===== config.mk =====
export PLATFORM = ihp-sg13g2
export DESIGN_NAME = alu_ctrl_seq
export DESIGN_NICKNAME = d
export VERILOG_FILES = /design/src/rtl/alu_ctrl_seq.sv
export SDC_FILE = /design/constraint.sdc
export NUM_CORES = 1
export LEC_CHECK = 0
export ABC_AREA = 0
export BUFFER_PORTS_ARGS = -buffer_cell sg13g2_buf_2
export CAP_MARGIN = 20
export CORE_AREA = 20 20 83 86
export CTS_CLUSTER_SIZE = 6
export DETAILED_ROUTE_END_ITERATION = 8
export DIE_AREA = 0 0 103 106
export SYNTH_ARGS = -nofsm -noshare
export SYNTH_HDL_FRONTEND = slang
export SYNTH_SLANG_ARGS = --single-unit

===== constraint.sdc =====
create_clock -name clk -period 1.1 [get_ports clk]
set_input_delay 0.22 -clock clk [delete_from_list [all_inputs] [get_ports clk]]
set_output_delay 0.22 -clock clk [all_outputs]
set_load 0.1 [all_outputs]

===== src/rtl/alu_ctrl_seq.sv =====
// Registered ALU control sequencer: applies MOV/INC/DEC/address-mode overrides and repeats the code N cycles.
// First ctrl_valid one cycle after accept; a new request is taken only in IDLE or on the final step, with no bubble between them.
module alu_ctrl_seq #(
  parameter int                CTRL_W    = 8,
  parameter int                CNT_W     = 4,
  parameter logic [CTRL_W-1:0] MOV_CODE  = 8'h00,
  parameter logic [CTRL_W-1:0] INC_CODE  = 8'h01,
  parameter logic [CTRL_W-1:0] DEC_CODE  = 8'h02,
  parameter logic [CTRL_W-1:0] ADDR_MASK = 8'h80
) (
  input  logic              clk,
  input  logic              rst_n,
  input  logic              req_valid,
  output logic              req_ready,
  input  logic [CTRL_W-1:0] ctrl_in,
  input  logic              INTERNAL_MOV,
  input  logic              ADDRESS_MODE,
  input  logic              INTERNAL_INC_DEC,
  input  logic              INTERNAL_DEC,
  input  logic [CNT_W-1:0]  rep_cnt,
  input  logic              abort,
  output logic [CTRL_W-1:0] ctrl_out,
  output logic              ctrl_valid,
  output logic              busy,
  output logic              done
);

  typedef enum logic {IDLE, RUN} state_t;

  state_t            state_q, state_d;
  logic [CNT_W-1:0]  remaining_q, remaining_d;
  logic [CTRL_W-1:0] code_q, code_d;

  logic [CTRL_W-1:0] sel_code;
  logic [CNT_W-1:0]  sel_n;
  logic              run;
  logic              last;
  logic              accept;

  // INC/DEC outranks MOV; the address modifier applies to whichever code won.
  always_comb begin
    sel_code = ctrl_in;
    sel_n    = CNT_W'(1);
    if (!INTERNAL_INC_DEC) begin
      sel_code = INTERNAL_DEC ? INC_CODE : DEC_CODE;
      sel_n    = (rep_cnt == '0) ? CNT_W'(1) : rep_cnt;
    end else if (!INTERNAL_MOV) begin
      sel_code = MOV_CODE;
    end
    if (!ADDRESS_MODE) begin
      sel_code = sel_code | ADDR_MASK;
    end
  end

  assign run        = (state_q == RUN);
  assign last       = (remaining_q == CNT_W'(1));
  assign req_ready  = rst_n && (!run || (last && !abort));
  assign accept     = req_valid && req_ready;
  assign ctrl_valid = run;
  assign busy       = run;
  assign done       = run && last && !abort;
  assign ctrl_out   = run ? code_q : '0;

  always_comb begin
    state_d     = state_q;
    remaining_d = remaining_q;
    code_d      = code_q;
    if (run && abort) begin
      state_d     = IDLE;
      remaining_d = '0;
    end else if (accept) begin
      state_d     = RUN;
      remaining_d = sel_n;
      code_d      = sel_code;
    end else if (run && last) begin
      state_d     = IDLE;
      remaining_d = '0;
    end else if (run) begin
      remaining_d = remaining_q - CNT_W'(1);
    end
  end

  always_ff @(posedge clk or negedge rst_n) begin
    if (!rst_n) begin
      state_q     <= IDLE;
      remaining_q <= '0;
      code_q      <= '0;
    end else begin
      state_q     <= state_d;
      remaining_q <= remaining_d;
      code_q      <= code_d;
    end
  end

endmodule


==> results of run 1 <==
-- cell type report --
| type | instances | area (um^2) |
|---|---|---|
| fill | 215 | 1711 |
| timing repair buffer | 49 | 577.0 |
| inverter | 1 | 5.443 |
| sequential | 13 | 644.1 |
| clock inverter | 1 | 5.443 |
| clock buffer | 3 | 27.22 |
| multi-input combinational | 71 | 803.8 |
-- how the worst max path moves through the flow --
| stage | slack, ns | cells after the start | end |
|---|---|---|---|
| 2_1_floorplan | 0.02 | 3 | req_ready |
| 3_3_place_gp | 0.12 | 5 | req_ready |
| 3_5_place_dp | 0.09 | 5 | req_ready |
| 4_1_cts | -0.03 | 5 | req_ready |
| 5_1_grt | -0.13 | 5 | done |
| 6_report | -0.09 | 5 | done |
-- worst register-to-register path, delay by kind of cell, from the launching register on --
kind            cells  stage delay [ns]
compound gates      1             0.13
buf+inv             4             0.31
flops               1             0.20
simple gates        3             0.34
-- metal layers --
metal   part of all wire  up-vias  GRT usage
Metal1                 -      415          -
Metal2              0.57      344     0.1214
Metal3              0.41       20    0.06353
Metal4             0.019        0          0
Metal5                 0        -          0
-- cell usage in the layout, fill, tap and decap left out --
master,instances
inv_1,2
nand2_1,5
a22oi_1,3
buf_16,3
o21ai_1,4
buf_2,31
dfrbpq_2,4
or3_1,1
dfrbpq_1,9
nand3_1,1
nor2_1,6
nor2_2,1
and3_1,1
mux2_1,8
nand3b_1,3
nor2b_2,2
nor3_2,1
a221oi_1,2
nor4_2,1
a21o_1,2
or2_2,1
and2_2,9
and2_1,6
buf_8,3
nand2_2,1
nor2b_1,4
nor3_1,3
nand2b_1,3
buf_1,14
xnor2_1,1
buf_4,1
xor2_1,2
-- report_power, final --
group          switching (mW)  total (mW)  internal, mW
clock network          0.0939       0.152        0.0576
logic                   0.798        1.38         0.578
registers              0.0736       0.980         0.907
-- flip-flops by register name, summed over array words and instances, names as in the netlist --
signal	flops
code_q	8
remaining_q	4
busy	1
-- metrics by stage --
step | hold WS [ns] | total power [mW] | worst slack [ns] | area [um^2]
after CTS | 0.2177 | 2.491 | -0.02502 | 2045
after global placement | 0.3083 | 2.253 | 0.1243 | 1931
after global routing | 0.2061 | 2.609 | -0.1332 | 2063
after floorplan | 0.2980 | 1.910 | 0.01639 | 1491
final | 0.2223 | 2.508 | -0.08645 | 2063
after detailed placement | 0.3100 | 2.275 | 0.08512 | 1931
-- what timing repair did --
| action | in CTS | in global routing |
|---|---|---|
| setup buffers | 10 | 2 |
| pin swaps | 2 | 6 |
| endpoints found under the setup margin | 2 | 12 |
| gates resized for setup | 4 | 4 |
-- cells by family (layout without fill, tap and decap cells) --
kind of cell / after synthesis / in the layout
and+or+nand+nor: 49 / 49
DFF: 13 / 13
AOI/OAI and AO/OA: 11 / 11
muxes: 8 / 8
buffers and inverters: 5 / 54
xor gates and xnor gates: 3 / 3
==> metrics, run 1 <==
FF-to-FF setup slack=0 ns; R2R Path Start=remaining_q[1]; initial core utilization=0.3827; first drt pass iteration count=4; slowest stage delay, CP=0.20 ns; final WL=3360 um; drt via density=5.645; Bufs and invs on worst path=2; cells along the critical path=or2_2, nor3_2, buf_1, and2_2, buf_16; Area growth syn-to-layout=42.84%; well tap count=0; worst-path maximum fanout=3; layout cell share with drive strength beyond 1=0.4203; pins over their fanout limit=0; first-pass GRT wire length=5176 um; WP data arrival=0.97 ns; # setup viols final=3; sequential cell area fraction in the yosys report=0.4410; grt ovf=0; status=complete, but fails checks; Top FF cell, synth=dfrbpq_1; register bit total from synthesis=13; Clock Tree Buf Depth=2; Layout Cells excl Fill=138; # diodes=0; Hold Path End=remaining_q[1]; Synth Net Count=109; mux share of post-synthesis cell area=0.1005; Compound-Gate Fraction of Synth Area=0.08536; Layout Nets=159; final setup TNS=-0.1144 ns; Yosys top cell area share=0.4410; Max transition margin=0.9070; XOR/XNOR Fraction of Synth Area=0.03015; fin worst setup slack=-0.08645 ns; Syn. warnings=1; Tightest Pin Transition=0.2332 ns; CP Capture Type=output pin; most common library cells after synthesis=and2_1, dfrbpq_1, mux2_1, nor2_1, nor2b_1; CP startpoint=remaining_q[1]; Sink Count=13; max-cap violation count=0; # port buffers=31; die width=103 um; Worst-path clk slew=0.08 ns; initial antenna violation count=0; area leader, netlist=dfrbpq_1; clk root buf=buf_2; RSZ-0062 raised after global routing=true; total CTS buffers=3; Leak Pwr=123.2 nW; largest net degree at the start of global routing=9; Post-DP HPWL=2593 um; slowest CP cell=dfrbpq_2; violated checks=setup timing; reg2reg end=remaining_q[2]; VDD IR max=7.429 mV; Mapped Area=1444 um^2; die area=10920 um^2; gpl congestion=0.5538; Metal4 wire len=64 um; Worst Path Class, Setup=reg -> out; top post-synthesis cells by area=dfrbpq_1, mux2_1, and2_1, nor2b_1, nor2_1; Remaining DRCs=0; Simple-Gate Fraction of Synth Area=0.3191; row cnt=16; Gate Count Post-Synth=89; DRT iter0 DRCs=46; Wirelength per Cell=24.35 um; final slew viol count=0; hold path cells=3; Hold Buf Count CTS=0; I/O Pins=32; CTS tree=done; Required @ worst endpoint=0.88 ns; vias post-DR=779; Fin. Hold Viols=0; placed cells=123; wire length on Metal2=1917 um; gr usage total=0.04402; delay-heaviest family, CP=simple AND/OR/NAND/NOR gates; main combinational cell family by area after synthesis=simple AND/OR/NAND/NOR gates; max frequency=842.9 MHz; Final Cycle Share=1.079; crit path launch type=register; synth unique cells=24; Worst-Skew Late Latency=0.17 ns; Register-to-Register Path Depth=8; post-route ant nets=0; Metal3 routed wirelength=1378 um; Clock Skew=0.01131 ns; min-delay src=rep_cnt[1]; count leader, synth=and2_1; Hold Crit Class=in -> reg; vias in the first global route=822; Die Ht=106 um; post-layout min period=1.186 ns; pwr/cell area=1216 nW/um^2; final core utilization=0.5466; mean area per synthesized cell=16.23 um^2; CTS H-tree depth=1; CORE AREA=3774 um^2
No activity file was read; power rests on OpenSTA's default activity.
==> inputs of run 2 (changes only) <==
Settings changed: CELL_PAD_IN_SITES_DETAIL_PLACEMENT set to 1, CELL_PAD_IN_SITES_GLOBAL_PLACEMENT set to 1, CORE_AREA 20 20 83 86 to 18 18 81 84, DIE_AREA 0 0 103 106 to 0 0 99 102, PLACE_DENSITY_LB_ADDON set to 0.1.
==> run 2 against run 1 <==
Effect of this change: the flow still finishes with violations (setup timing); sequential cell count is the same; highest routed layer unchanged; via count increased by 0.51%; register-to-register slack lost 0.03 ns; combinational power is 7% higher.
==> metrics, run 2 (same netlist as run 1, synthesis figures left out) <==
Required @ worst endpoint=0.88 ns (about the same); initial core utilization=0.3602 (-0.02251); vias in the first global route=938 (+14%); Clock Skew=0.009227 ns (-0.002082 ns); gr usage total=0.05111 (+0.007083); Placement Cell Area=1909 um^2 (-1.1%); number of flip-flops in the largest register=8 (unchanged); CTS H-tree depth=1 (unchanged); # diodes=0 (unchanged); Worst-path clk slew=0.08 ns (about the same); Remaining DRCs=0 (unchanged); max-cap violation count=0 (unchanged); layout cell share with drive strength beyond 1=0.3973 (-0.02303); worst-path maximum fanout=3 (unchanged); switch share=0.3825 (-0.002415); WP data arrival=0.95 ns (-0.02 ns); Design Area, Final=2156 um^2 (+4.5%); part of the power in registers=0.375 (-0.016); drt via density=5.363 (-5.0%); largest net degree at the start of global routing=9 (unchanged); Sink Count=13 (unchanged); well tap count=0 (unchanged); Layout Nets=167 (+5.0%); pwr/cell area=1206 nW/um^2 (-0.79%); CORE AREA=4010 um^2 (+6.2%); Leak Pwr=117.4 nW (-4.7%); clock group share of total power=0.061 (about the same); # port buffers=31 (unchanged); CTS tree=done; RSZ-0062 raised after global routing=true; Comb power frac=0.564 (+0.015); pins over their fanout limit=0 (unchanged); Most flops, register=code_q; crit path launch type=register; Hold Buf Count CTS=0 (unchanged); hold path cells=3 (unchanged); commonest cells after routing, fill and taps aside=buf_1, buf_2, and2_2, dfrbpq_1; DRT iter0 DRCs=46 (unchanged); Worst Path Class, Setup=reg -> out; first-pass GRT wire length=5702 um (+10%); violated checks=setup timing; switching pwr=0.9946 mW (+3.0%); post-layout min period=1.169 ns (-0.01719 ns); VDD IR max=9.128 mV (+23%); final slew viol count=0 (unchanged); post-route ant nets=0 (unchanged); clk root buf=buf_2; Post-DP HPWL=2683 um (+3.5%); die width=99 um (-3.9%); I/O Pins=32 (unchanged); Wirelength per Cell=24.43 um (+0.34%); Clock Tree Buf Depth=2 (unchanged); grt ovf=0 (unchanged); slowest CP cell=dfrbpq_2; Fin. Hold Viols=0 (unchanged); Worst-Skew Late Latency=0.18 ns (about the same); P_int=1.605 mW (+4.1%); most used cell, CP=nor2b_2; Register-to-Register Path Depth=8 (unchanged); total CTS buffers=3 (unchanged); Hold Crit Class=in -> reg; die area=10100 um^2 (-7.5%); status=complete, but fails checks; Die Ht=102 um (-3.8%); slowest stage delay, CP=0.21 ns (about the same); CP Capture Type=output pin; gpl congestion=0.5094 (-8.0%); Area growth syn-to-layout=49.25%; fin worst setup slack=-0.06926 ns (+0.01719 ns); Setup WS pre-CTS=0.07412 ns (-0.01101 ns); max frequency=855.2 MHz (+1.5%); final core utilization=0.5376 (-0.009078); commonest non-fill, non-tap cell in the layout=buf_1; Max transition margin=0.9097 (+0.002709); cells along the critical path=or2_2, nor3_2, nor2b_2, nor2b_2, buf_16; Final Cycle Share=1.063 (-0.01562); Tightest Pin Transition=0.2264 ns (-0.006792 ns); first drt pass iteration count=4 (unchanged); vias post-DR=783 (+0.51%); # setup viols final=3 (unchanged); row cnt=17 (+1); final WL=3567 um (+6.2%); initial antenna violation count=0 (unchanged)
-- run 2: cell types whose count changed in the layout (fill, tap and decap cells not counted), sizes merged --
cell / delta
buf: +8
-- run 2: metal layers --
| layer | GRT usage | wire [um] | up-vias | share of wire |
|---|---|---|---|---|
| Metal1 | - | - | 427 | - |
| Metal2 | 0.1326 | 2065 | 352 | 0.58 |
| Metal3 | 0.07729 | 1496 | 4 | 0.42 |
| Metal4 | 0 | 5 | 0 | 0.0014 |
| Metal5 | 0 | 0 | - | 0 |
-- run 2: timing repair --
action	CTS	global route
resized for setup	9	6
setup buffers	12	8
setup endpoints to repair	7	18
pin swaps	4	6
-- run 2: metrics by stage --
| step | TNS [ns] | cells | total power [mW] | hold slack [ns] |
|---|---|---|---|---|
| after floorplan | 0 | 89 | 1.910 | 0.2980 |
| after global placement | 0 | 125 | 2.226 | 0.3081 |
| after detailed placement | 0 | 125 | 2.240 | 0.3112 |
| after CTS | -0.1206 | 141 | 2.490 | 0.2137 |
| after global routing | -0.3378 | 146 | 2.731 | 0.2153 |
| final | -0.1563 | 146 | 2.600 | 0.2140 |
-- run 2: final timing paths --
path / start / end / slack [ns]
hold reg to reg: code_q[5] / code_q[5] / 0.33
max in group asynchronous: rst_n / code_q[6] / 0.38
hold / removal: rep_cnt[1] / remaining_q[1] / 0.21
min in group asynchronous: rst_n / remaining_q[2] / 0.41
setup reg to reg: remaining_q[1] / remaining_q[2] / -0.03
setup / recovery: remaining_q[1] / req_ready / -0.07
-- run 2: layout make-up --
class,instances,area (um^2)
clock buffer,3,27.22
clock inverter,1,5.443
fill,283,1854
inverter,1,5.443
multi-input combinational,71,809.2
sequential,13,644.1
timing repair buffer,57,664.1
-- run 2: critical path, delay by kind of cell (launching register included) --
family,cells,cell delay [ns]
and+or+nand+nor,4,0.45
DFF,1,0.21
buffers and inverters,1,0.11
-- run 2: power groups by stage --
stage	clock network [mW]	registers, mW	logic, mW
2_1_floorplan	0	1.05	0.860
3_3_place_gp	0	1.00	1.23
3_5_place_dp	0	1.00	1.24
4_1_cts	0.162	0.974	1.35
5_1_grt	0.177	0.989	1.56
6_report	0.159	0.975	1.47
